--- config.mk ---
export PLATFORM = ihp-sg13g2
export DESIGN_NAME = leg_solver_flat
export DESIGN_NICKNAME = d
export VERILOG_FILES = /design/src/rtl/leg_solver_pkg.sv /design/src/rtl/leg_solver_if.sv /design/src/rtl/leg_solver_isqrt_iter.sv /design/src/rtl/leg_solver.sv /design/src/flat_wrapper.sv
export SDC_FILE = /design/constraint.sdc
export NUM_CORES = 1
export LEC_CHECK = 0
export ABC_CLOCK_PERIOD_IN_PS = 6100
export BUFFER_PORTS_ARGS = -buffer_cell sg13g2_buf_2
export CAP_MARGIN = 15
export CORE_MARGIN = 20
export CORE_UTILIZATION = 42
export DETAILED_ROUTE_END_ITERATION = 16
export PLACE_DENSITY = 0.67
export SLEW_MARGIN = 20
export SYNTH_ARGS = -nofsm -noshare
export SYNTH_HDL_FRONTEND = slang
export SYNTH_SLANG_ARGS = --single-unit
--- constraint.sdc ---
create_clock -name clk -period 6.1 [get_ports clk]
set_input_delay 0.305 -clock clk [delete_from_list [all_inputs] [get_ports clk]]
set_output_delay 0.305 -clock clk [all_outputs]
set_load 0.05 [all_outputs]
--- src/rtl/leg_solver_pkg.sv ---
// Shared types and defaults for the leg solver slice.
package leg_pkg;

  localparam int W_DEF    = 16;
  localparam int ITER_DEF = W_DEF;
  localparam int CNT_W    = $clog2(ITER_DEF);

  typedef enum logic [1:0] {
    IDLE,
    SQUARE,
    ROOT,
    DONE
  } state_t;

endpackage

--- src/rtl/leg_solver_if.sv ---
// Start/done handshake bundle between the leg solver and its requester.
interface leg_solver_if #(
  parameter int W  = leg_pkg::W_DEF,
  parameter int CW = leg_pkg::CNT_W
);

  logic          start;
  logic [W-1:0]  inC;
  logic [W-1:0]  inA;
  logic [W-1:0]  out;
  logic [CW-1:0] count;
  logic          busy;
  logic          done;
  logic          err;

  modport master (
    output start, inC, inA,
    input  out, count, busy, done, err
  );

  modport slave (
    input  start, inC, inA,
    output out, count, busy, done, err
  );

endinterface

--- src/rtl/leg_solver_isqrt_iter.sv ---
// Restoring digit-by-digit square root of a 2W-bit value, two bits per step.
module isqrt_iter #(
  parameter int W = leg_pkg::W_DEF
) (
  input  logic           clk,
  input  logic           reset,
  input  logic           load,
  input  logic [2*W-1:0] d,
  input  logic           step,
  output logic [W-1:0]   root,
  output logic [W+1:0]   rem
);

  logic [2*W-1:0] d_shift;
  logic [W+3:0]   cur;
  logic [W+3:0]   sub;
  logic [W+1:0]   trial;
  logic           ge;

  // Remainder with the next radicand pair appended, against (root<<2 | 1).
  // The restored remainder never exceeds 2*root, so W+2 bits hold it and
  // the subtraction only needs those low bits once ge is known.
  assign cur   = {rem, d_shift[2*W-1 -: 2]};
  assign sub   = {2'b00, root, 2'b01};
  assign ge    = (cur >= sub);
  assign trial = cur[W+1:0] - sub[W+1:0];

  // Load clears the root and remainder; each step consumes the top two bits.
  always_ff @(posedge clk or negedge reset) begin
    if (!reset) begin
      d_shift <= '0;
      root    <= '0;
      rem     <= '0;
    end else if (load) begin
      d_shift <= d;
      root    <= '0;
      rem     <= '0;
    end else if (step) begin
      d_shift <= {d_shift[2*W-3:0], 2'b00};
      rem     <= ge ? trial : cur[W+1:0];
      root    <= {root[W-2:0], ge};
    end
  end

endmodule

--- src/rtl/leg_solver.sv ---
// Leg solver: B = floor(sqrt(C*C - A*A)) with a start/done handshake.
// Optional build macro LEG_ROUND_EN rounds the result to nearest.
module leg_solver
  import leg_pkg::*;
#(
  parameter int W    = W_DEF,
  parameter int ITER = W
) (
  input  logic         clk,
  input  logic         reset,
  leg_solver_if.slave  bus
);

  localparam int CW = $clog2(ITER);
  localparam int DW = 2 * W;

  state_t        state;
  state_t        next_state;

  logic [W-1:0]  c_reg;
  logic [W-1:0]  a_reg;
  logic [W-1:0]  out_reg;
  logic          err_reg;
  logic [CW-1:0] cnt;

  logic [DW-1:0] c_sq;
  logic [DW-1:0] a_sq;
  logic          c_lt_a;
  logic [DW-1:0] d_val;

  logic          core_load;
  logic          core_step;
  logic [W-1:0]  root;
  logic [W+1:0]  rem;
  logic [W-1:0]  final_val;

  // Difference of squares at full 2W width; an impossible triangle feeds 0.
  assign c_sq   = DW'(c_reg) * DW'(c_reg);
  assign a_sq   = DW'(a_reg) * DW'(a_reg);
  assign c_lt_a = (c_reg < a_reg);
  assign d_val  = c_lt_a ? '0 : (c_sq - a_sq);

  isqrt_iter #(.W(W)) u_core (
    .clk   (clk),
    .reset (reset),
    .load  (core_load),
    .d     (d_val),
    .step  (core_step),
    .root  (root),
    .rem   (rem)
  );

`ifdef LEG_ROUND_EN
  // Round up when the remainder exceeds the root, saturating at all ones.
  always_comb begin
    final_val = root;
    if (err_reg) begin
      final_val = '0;
    end else if ((rem > {2'b00, root}) && (root != '1)) begin
      final_val = root + 1'b1;
    end
  end
`else
  logic unused_rem;
  assign unused_rem = ^rem;
  assign final_val  = err_reg ? '0 : root;
`endif

  // State register.
  always_ff @(posedge clk or negedge reset) begin
    if (!reset) begin
      state <= IDLE;
    end else begin
      state <= next_state;
    end
  end

  // Next-state logic: one operation in flight, start only seen in IDLE.
  always_comb begin
    next_state = state;
    case (state)
      IDLE:    if (bus.start) next_state = SQUARE;
      SQUARE:  next_state = ROOT;
      ROOT:    if (cnt == '0) next_state = DONE;
      DONE:    next_state = IDLE;
      default: next_state = IDLE;
    endcase
  end

  // Outputs decoded from state; the result register holds between launches.
  always_comb begin
    core_load = (state == SQUARE);
    core_step = (state == ROOT);
    bus.busy  = (state != IDLE);
    bus.done  = (state == DONE);
    bus.err   = (state == DONE) && err_reg;
    bus.count = (state == ROOT) ? cnt : '0;
    bus.out   = (state == DONE) ? final_val : out_reg;
  end

  // Operand capture, error flag, iteration counter and result hold.
  always_ff @(posedge clk or negedge reset) begin
    if (!reset) begin
      c_reg   <= '0;
      a_reg   <= '0;
      err_reg <= 1'b0;
      cnt     <= '0;
      out_reg <= '0;
    end else begin
      case (state)
        IDLE: begin
          if (bus.start) begin
            c_reg <= bus.inC;
            a_reg <= bus.inA;
          end
        end
        SQUARE: begin
          err_reg <= c_lt_a;
          cnt     <= CW'(ITER - 1);
        end
        ROOT: begin
          if (cnt != '0) cnt <= cnt - 1'b1;
        end
        DONE: begin
          out_reg <= final_val;
        end
        default: ;
      endcase
    end
  end

endmodule
--- src/flat_wrapper.sv ---
// flat-port wrapper written by rule: the top's interface ports become plain ports
module leg_solver_flat import leg_pkg::*;
#(
  parameter int W    = W_DEF,
  parameter int ITER = W
)
  (clk, reset, bus_start, bus_inC, bus_inA, bus_out, bus_count, bus_busy, bus_done, bus_err);
  leg_solver_if #(.W(W)) bus_i ();
  input  logic clk;
  input  logic reset;
  input wire logic [$bits(bus_i.start)-1:0] bus_start;
  input wire logic [$bits(bus_i.inC)-1:0] bus_inC;
  input wire logic [$bits(bus_i.inA)-1:0] bus_inA;
  output wire logic [$bits(bus_i.out)-1:0] bus_out;
  output wire logic [$bits(bus_i.count)-1:0] bus_count;
  output wire logic [$bits(bus_i.busy)-1:0] bus_busy;
  output wire logic [$bits(bus_i.done)-1:0] bus_done;
  output wire logic [$bits(bus_i.err)-1:0] bus_err;
  assign bus_i.start = bus_start;
  assign bus_i.inC = bus_inC;
  assign bus_i.inA = bus_inA;
  assign bus_out = bus_i.out;
  assign bus_count = bus_i.count;
  assign bus_busy = bus_i.busy;
  assign bus_done = bus_i.done;
  assign bus_err = bus_i.err;
  leg_solver #(.W(W), .ITER(ITER)) u_core (.clk(clk), .reset(reset), .bus(bus_i));
endmodule
==> impl_metrics.yaml, run 1 <==
global_route:
  grt_max_degree: 17
  grt_pass1_wl_um: 213700
  gr-total-overflow: 0
  antenna_found_initial: 1
  track_usage: 0.1055
  first_global_vias: 32110
synth:
  synth_sequential_area_ratio: 0.1040
  muxShareOfSynthArea: 0.03819
  yosys.cell_types.count: 38
  synthMostInstantiatedCell: "nand2_1"
  ys_dominant_reg_cell: "dfrbpq_1"
  post-synth-top-area-fraction: 0.1543
  syn_inst: 5130
  synth_common_cells: "659 x nand2_1, 606 x xnor2_1, 538 x o21ai_1, 427 x nor2_1, 396 x a21oi_1"
  synthSimpleGateAreaFrac: 0.3025
  synth_seq_cells: 121
  synth_area_per_cell_um2: 11.12
  synth-compound-area-share: 0.2267
  synthesis.area_mm2: 0.05702
  synth-xor-area-share: 0.2067
  synth_comb_area_leader: "simple AND/OR/NAND/NOR gates"
  synthesis.nets: 5165
  synth_area_leaders: "xnor2_1 15%, dfrbpq_1 10%, o21ai_1 8.6%, nand2_1 8.4%, a21oi_1 6.3%"
  yosysWarningCount: 1
  synth.largest_area_cell: "xnor2_1"
route:
  wl_metal4_um: 10650
  vias: 34550
  drt_pre_antenna_iters: 5
  detail-route-antenna-nets: 0
  vias_per_cell: 6.829
  finalWirelength_um: 140100
  route.layer.metal2.wl_um: 66300
  route.metal3.wl_um: 62650
  drt_drc_violations_left: 0
  detail_route.iter0.violations: 2477
  post_drt_wl_per_cell_um: 27.69
critical_path:
  worst-endpoint-required_ps: 6270
  worstSetupStartpointType: "register"
  critical_path.max_stage_delay_ps: 260
  setup.worst_path.end_class: "register"
  criticalPathCategory: "register to register"
  worst-endpoint-arrival_ps: 5880
  cp_slowest_cell: "dfrbpq_1"
  rrSetupSlack_ps: 390
  worstReg2RegStart: "u_core.a_reg[3]"
  critical_path.startpoint: "u_core.a_reg[3]"
  library_cell_appearing_most_often_on_the_critical_path: "xnor2_1"
  worst-path-max-fanout: 8
timing:
  timing.slew.headroom: 0.8152
  timing.final.crit_share: 0.9358
  setup_repair_after_global_routing_missed_its_margin: "true"
  finalWorstPathRequiredPeriod_ps: 5708
  maxSlewViolCount: 0
  number_of_max_fanout_violations_in_the_final_report: 1
  report.final.setup_viol: 0
  timing.final.ws_setup_ps: 391.5
  hold_slack_ps: 193.7
  finalHoldViolCount: 0
  max_fclk_ghz: 0.1752
  worstMarginPinSlew_ps: 463.3
  clock_skew_ps: 19.40
place:
  io_buffer_count: 57
  dp_hpwl_um: 116100
  finalWeightedCongestion: 0.5521
  placedCellCount: 4976
  dp_worst_setup_slack_ps: 90.01
cells_and_area:
  num-nets-final: 5089
  largest_register: "u_core.u_core.d_shift"
  post_route_cells_drive_above_1_share: 0.03084
  syn_to_final_growth_pct: -0.2386
  largest_register_ffs: 32
  finish.utilization: 0.4258
  insertedDiodeCount: 0
  largestRegisters: "u_core.u_core.d_shift x32, u_core.u_core.rem x18"
  count_of_placed_standard_cells_in_the_final_layout_fillers_left_out: 5059
clocking:
  cts-root-buf: "buf_16"
  tritoncts_num_sinks: 121
  htreeDepth: 5
  cts.reportedPaths.clkPinSlew_ps: 20
  cts_hold_buf: 0
  worst_skew_pair.late_latency_ps: 310
  cts_tree: "done"
  maximum_clock_path_buffer_count: 3
  clock_buffer_count_from_cts: 49
floorplanning:
  nWellTaps: 0
  core-area_mm2: 0.1336
  die_extent_in_y_um: 408.5
  io_pins: 58
  effective_utilization_at_floorplan: 0.4268
  die_area_mm2: 0.1668
  count_of_standard_cell_rows: 96
  fp.dieW_um: 408.5
job:
  max-cap-violations: 0
min_path:
  worst_hold_start: "bus_inA[12]"
  min_path_type: "primary input to register"
status:
  status: "finished with violations"
  violations_in_the_final_reports: "fanout limit"
## cell type report
| class | instances | area [um^2] |
|---|---|---|
| Fill cell | 8669 | 76710 |
| Clock inverter | 7 | 38.10 |
| Timing Repair Buffer | 504 | 3816 |
| Sequential cell | 121 | 5928 |
| Clock buffer | 49 | 2223 |
| Inverter | 130 | 709.4 |
| Multi-Input combinational cell | 4248 | 44170 |
## repair_timing
item,in CTS,in global routing
resized for setup,0,11
setup endpoints to repair,0,8
setup buffers,0,27
## stage by stage
| stage | TNS [ps] | area, um^2 |
|---|---|---|
| after floorplan | 0 | 57020 |
| after global placement | 0 | 54370 |
| after detailed placement | 0 | 54370 |
| after CTS | 0 | 56630 |
| after global routing | -164.7 | 56890 |
| final | 0 | 56890 |
## routing by layer
| metal | vias to the layer above | part of all wire | GRT usage |
|---|---|---|---|
| Metal5 | - | 0.0036 | 0.0005301 |
| Metal4 | 41 | 0.076 | 0.006385 |
| Metal3 | 1407 | 0.45 | 0.1706 |
| Metal2 | 15980 | 0.47 | 0.2528 |
| Metal1 | 17120 | - | - |
## placed cells by master, fill, tap and decap left out, types with 115 or more instances in the layout
cell and instances:
nor3_1 115, dfrbpq_1 121, nand3_1 135, mux2_1 120, o21ai_1 538, xor2_1 206, and2_1 145, inv_1 136
nor2_1 426, a22oi_1 139, nand2b_1 131, buf_1 425, xnor2_1 606, nand2_1 654, a21oi_1 396
## final timing paths
path,end,cells past startpoint
hold reg to reg,u_core.u_core.d_shift[1],2
max in group asynchronous,u_core.u_core.root[7],6
min in group asynchronous,u_core.a_reg[0],1
hold / removal,u_core.a_reg[12],2
setup reg to reg,u_core.u_core.d_shift[26],35
setup / recovery,u_core.u_core.d_shift[26],35
## worst max-delay path: cells and delay by family, from the launching register on
kind / cells / cell delay, ps
compound gates: 11 / 1340
xor+xnor: 12 / 2150
simple gates: 5 / 620
buf+inv: 6 / 1000
flops: 1 / 260
mux: 1 / 200
## logic make-up (layout without fill, tap and decap cells)
| group | count (synthesis) | count (layout) |
|---|---|---|
| compound gates | 1290 | 1290 |
| xor+xnor | 812 | 812 |
| buf+inv | 761 | 690 |
| flops | 121 | 121 |
| mux | 120 | 120 |
| simple gates | 2026 | 2026 |
Power of run 1 is not shown: default switching activity piles up to over one toggle a cycle in this logic, so the estimate is an artifact.
==> run 2, diff against run 1 <==
--- a/config.mk
+++ b/config.mk
@@ -5,13 +5,14 @@
 export SDC_FILE = /design/constraint.sdc
 export NUM_CORES = 1
 export LEC_CHECK = 0
-export ABC_CLOCK_PERIOD_IN_PS = 6100
+export ABC_CLOCK_PERIOD_IN_PS = 4700
 export BUFFER_PORTS_ARGS = -buffer_cell sg13g2_buf_2
 export CAP_MARGIN = 15
 export CORE_MARGIN = 20
 export CORE_UTILIZATION = 42
 export DETAILED_ROUTE_END_ITERATION = 16
-export PLACE_DENSITY = 0.67
+export PLACE_DENSITY = 0.69
+export RECOVER_POWER = 100
 export SLEW_MARGIN = 20
 export SYNTH_ARGS = -nofsm -noshare
 export SYNTH_HDL_FRONTEND = slang
==> constraint.sdc (replaced) <==
create_clock -name clk -period 4.7 [get_ports clk]
set_input_delay 0.235 -clock clk [delete_from_list [all_inputs] [get_ports clk]]
set_output_delay 0.235 -clock clk [all_outputs]
set_load 0.05 [all_outputs]
==> impl_metrics.yaml, run 2 (synthesis gave the netlist of run 1 again) <==
status:
  status: "finished with violations"
  violations_in_the_final_reports: "fanout limit, setup timing"
critical_path:
  rrSetupSlack_ps: -430
  worst-endpoint-required_ps: 4850
  worst-endpoint-arrival_ps: 5280
  critical_path.startpoint: "u_core.c_reg[2]"
  critical_path.max_stage_delay_ps: 240
  worstSetupStartpointType: "register"
  cp_slowest_cell: "a221oi_1"
  timing.rr.end: "u_core.u_core.d_shift[28]"
  criticalPathCategory: "register to register"
  library_cell_appearing_most_often_on_the_critical_path: "buf_2"
  critPathCapture: "u_core.u_core.d_shift[28]"
  worstReg2RegStart: "u_core.c_reg[2]"
  setup.worst_path.end_class: "register"
  r2r.worst_path.cells: 42
  worst-path-max-fanout: 5
route:
  drt_drc_violations_left: 0
  finalWirelength_um: 156500
  route.layer.metal2.wl_um: 73780
  post_drt_wl_per_cell_um: 24.40
  vias_per_cell: 6.229
  drt_pre_antenna_iters: 5
  detail_route.iter0.violations: 2866
  wl_metal4_um: 16340
  detail-route-antenna-nets: 0
  vias: 39930
  route.metal3.wl_um: 66040
global_route:
  grt_pass1_wl_um: 236800
  track_usage: 0.1163
  antenna_found_initial: 0
  grt_max_degree: 17
  gr-total-overflow: 0
  first_global_vias: 36510
timing:
  maxSlewViolCount: 0
  max_fclk_ghz: 0.1950
  clock_skew_ps: 18.80
  timing.final.ws_setup_ps: -429.2
  finalWorstPathRequiredPeriod_ps: 5129
  worstMarginPinSlew_ps: 495.1
  timing.slew.headroom: 0.8025
  report.final.setup_viol: 9
  timing.final.crit_share: 1.091
  setup_repair_after_global_routing_missed_its_margin: "true"
  finalHoldViolCount: 0
  number_of_max_fanout_violations_in_the_final_report: 1
floorplanning:
  core-area_mm2: 0.1336
  nWellTaps: 0
  effective_utilization_at_floorplan: 0.4268
  io_pins: 58
  die_area_mm2: 0.1668
  count_of_standard_cell_rows: 96
  die_extent_in_y_um: 408.5
  fp.dieW_um: 408.5
clocking:
  maximum_clock_path_buffer_count: 3
  htreeDepth: 5
  clock_buffer_count_from_cts: 49
  cts-root-buf: "buf_16"
  cts.reportedPaths.clkPinSlew_ps: 30
  worst_skew_pair.late_latency_ps: 310
  cts_hold_buf: 0
  cts_tree: "done"
  tritoncts_num_sinks: 121
cells_and_area:
  mostFrequentLayoutCell: "buf_1"
  count_of_placed_standard_cells_in_the_final_layout_fillers_left_out: 6411
  insertedDiodeCount: 0
  largestRegisters: "u_core.u_core.d_shift x32, u_core.u_core.rem x18"
  largest_register_ffs: 32
  num-nets-final: 6441
  largest_register: "u_core.u_core.d_shift"
  num-fill-cells: 8185
  syn_to_final_growth_pct: 21.04
  post_route_cells_drive_above_1_share: 0.08953
  most_frequent_cells_in_the_layout: "1465 x buf_1, 633 x nand2_1, 606 x xnor2_1"
job:
  max-cap-violations: 0
place:
  placedCellCount: 6148
  dp_hpwl_um: 126900
  io_buffer_count: 57
  finalWeightedCongestion: 0.5408
min_path:
  min_path_type: "primary input to register"
## run 2: metal layers
| metal | up-vias | GRT usage | share of wire |
|---|---|---|---|
| Metal3 | 2103 | 0.1792 | 0.42 |
| Metal1 | 19850 | - | - |
| Metal2 | 17930 | 0.2823 | 0.47 |
| Metal4 | 49 | 0.01466 | 0.10 |
| Metal5 | - | 0.0003262 | 0.0019 |
## run 2: worst max-delay path, delay by kind of cell, from the launching register on
family / cells / cell delay [ps]
compound gates: 15 / 1840
simple gates: 13 / 1470
xor+xnor: 2 / 290
flops: 1 / 210
buf+inv: 12 / 1180
## run 2: worst min path at each step
stage	from	end	slack (ps)	cells past startpoint
finish	bus_inA[7]	u_core.a_reg[7]	140	2
global route	bus_start	u_core.state[0]	80	3
CTS	bus_start	u_core.state[0]	40	3
detailed placement	u_core.out_reg[12]	u_core.out_reg[12]	290	2
global placement	u_core.u_core.d_shift[0]	u_core.u_core.d_shift[0]	270	2
floorplan	u_core.u_core.d_shift[0]	u_core.u_core.d_shift[0]	260	2
## run 2: layout make-up
| class | instances | area, um^2 | area share |
|---|---|---|---|
| flip-flops and latches | 121 | 5953 | 0.08625 |
| inverters | 130 | 713.1 | 0.01033 |
| repair buffers | 1856 | 15510 | 0.2247 |
| multi-input cells | 4248 | 44580 | 0.6459 |
| clock buffers | 49 | 2223 | 0.03220 |
| clock inverters | 7 | 38.10 | 0.0005520 |
## run 2: per-stage QoR
stage	setup slack (ps)	setup TNS (ps)	hold WS, ps	utilization	instance area, um^2
detailed placement	-337.0	-1581	287.9	0.4815	64320
CTS	-150.2	-501.2	43.83	0.5066	67690
floorplan	222.7	0	261.2	-	57020
finish	-429.2	-2798	135.9	0.5166	69020
global route	-834.3	-6995	77.83	0.5166	69020
global placement	-191.9	-648.1	272.8	0.4814	64310
## run 2: timing repair
| item | in CTS | in global routing |
|---|---|---|
| pin swaps | 104 | 172 |
| setup buffers | 104 | 135 |
| gates resized for setup | 85 | 133 |
| setup endpoints to repair | 8 | 29 |
Power of run 2 is left out for the same reason.
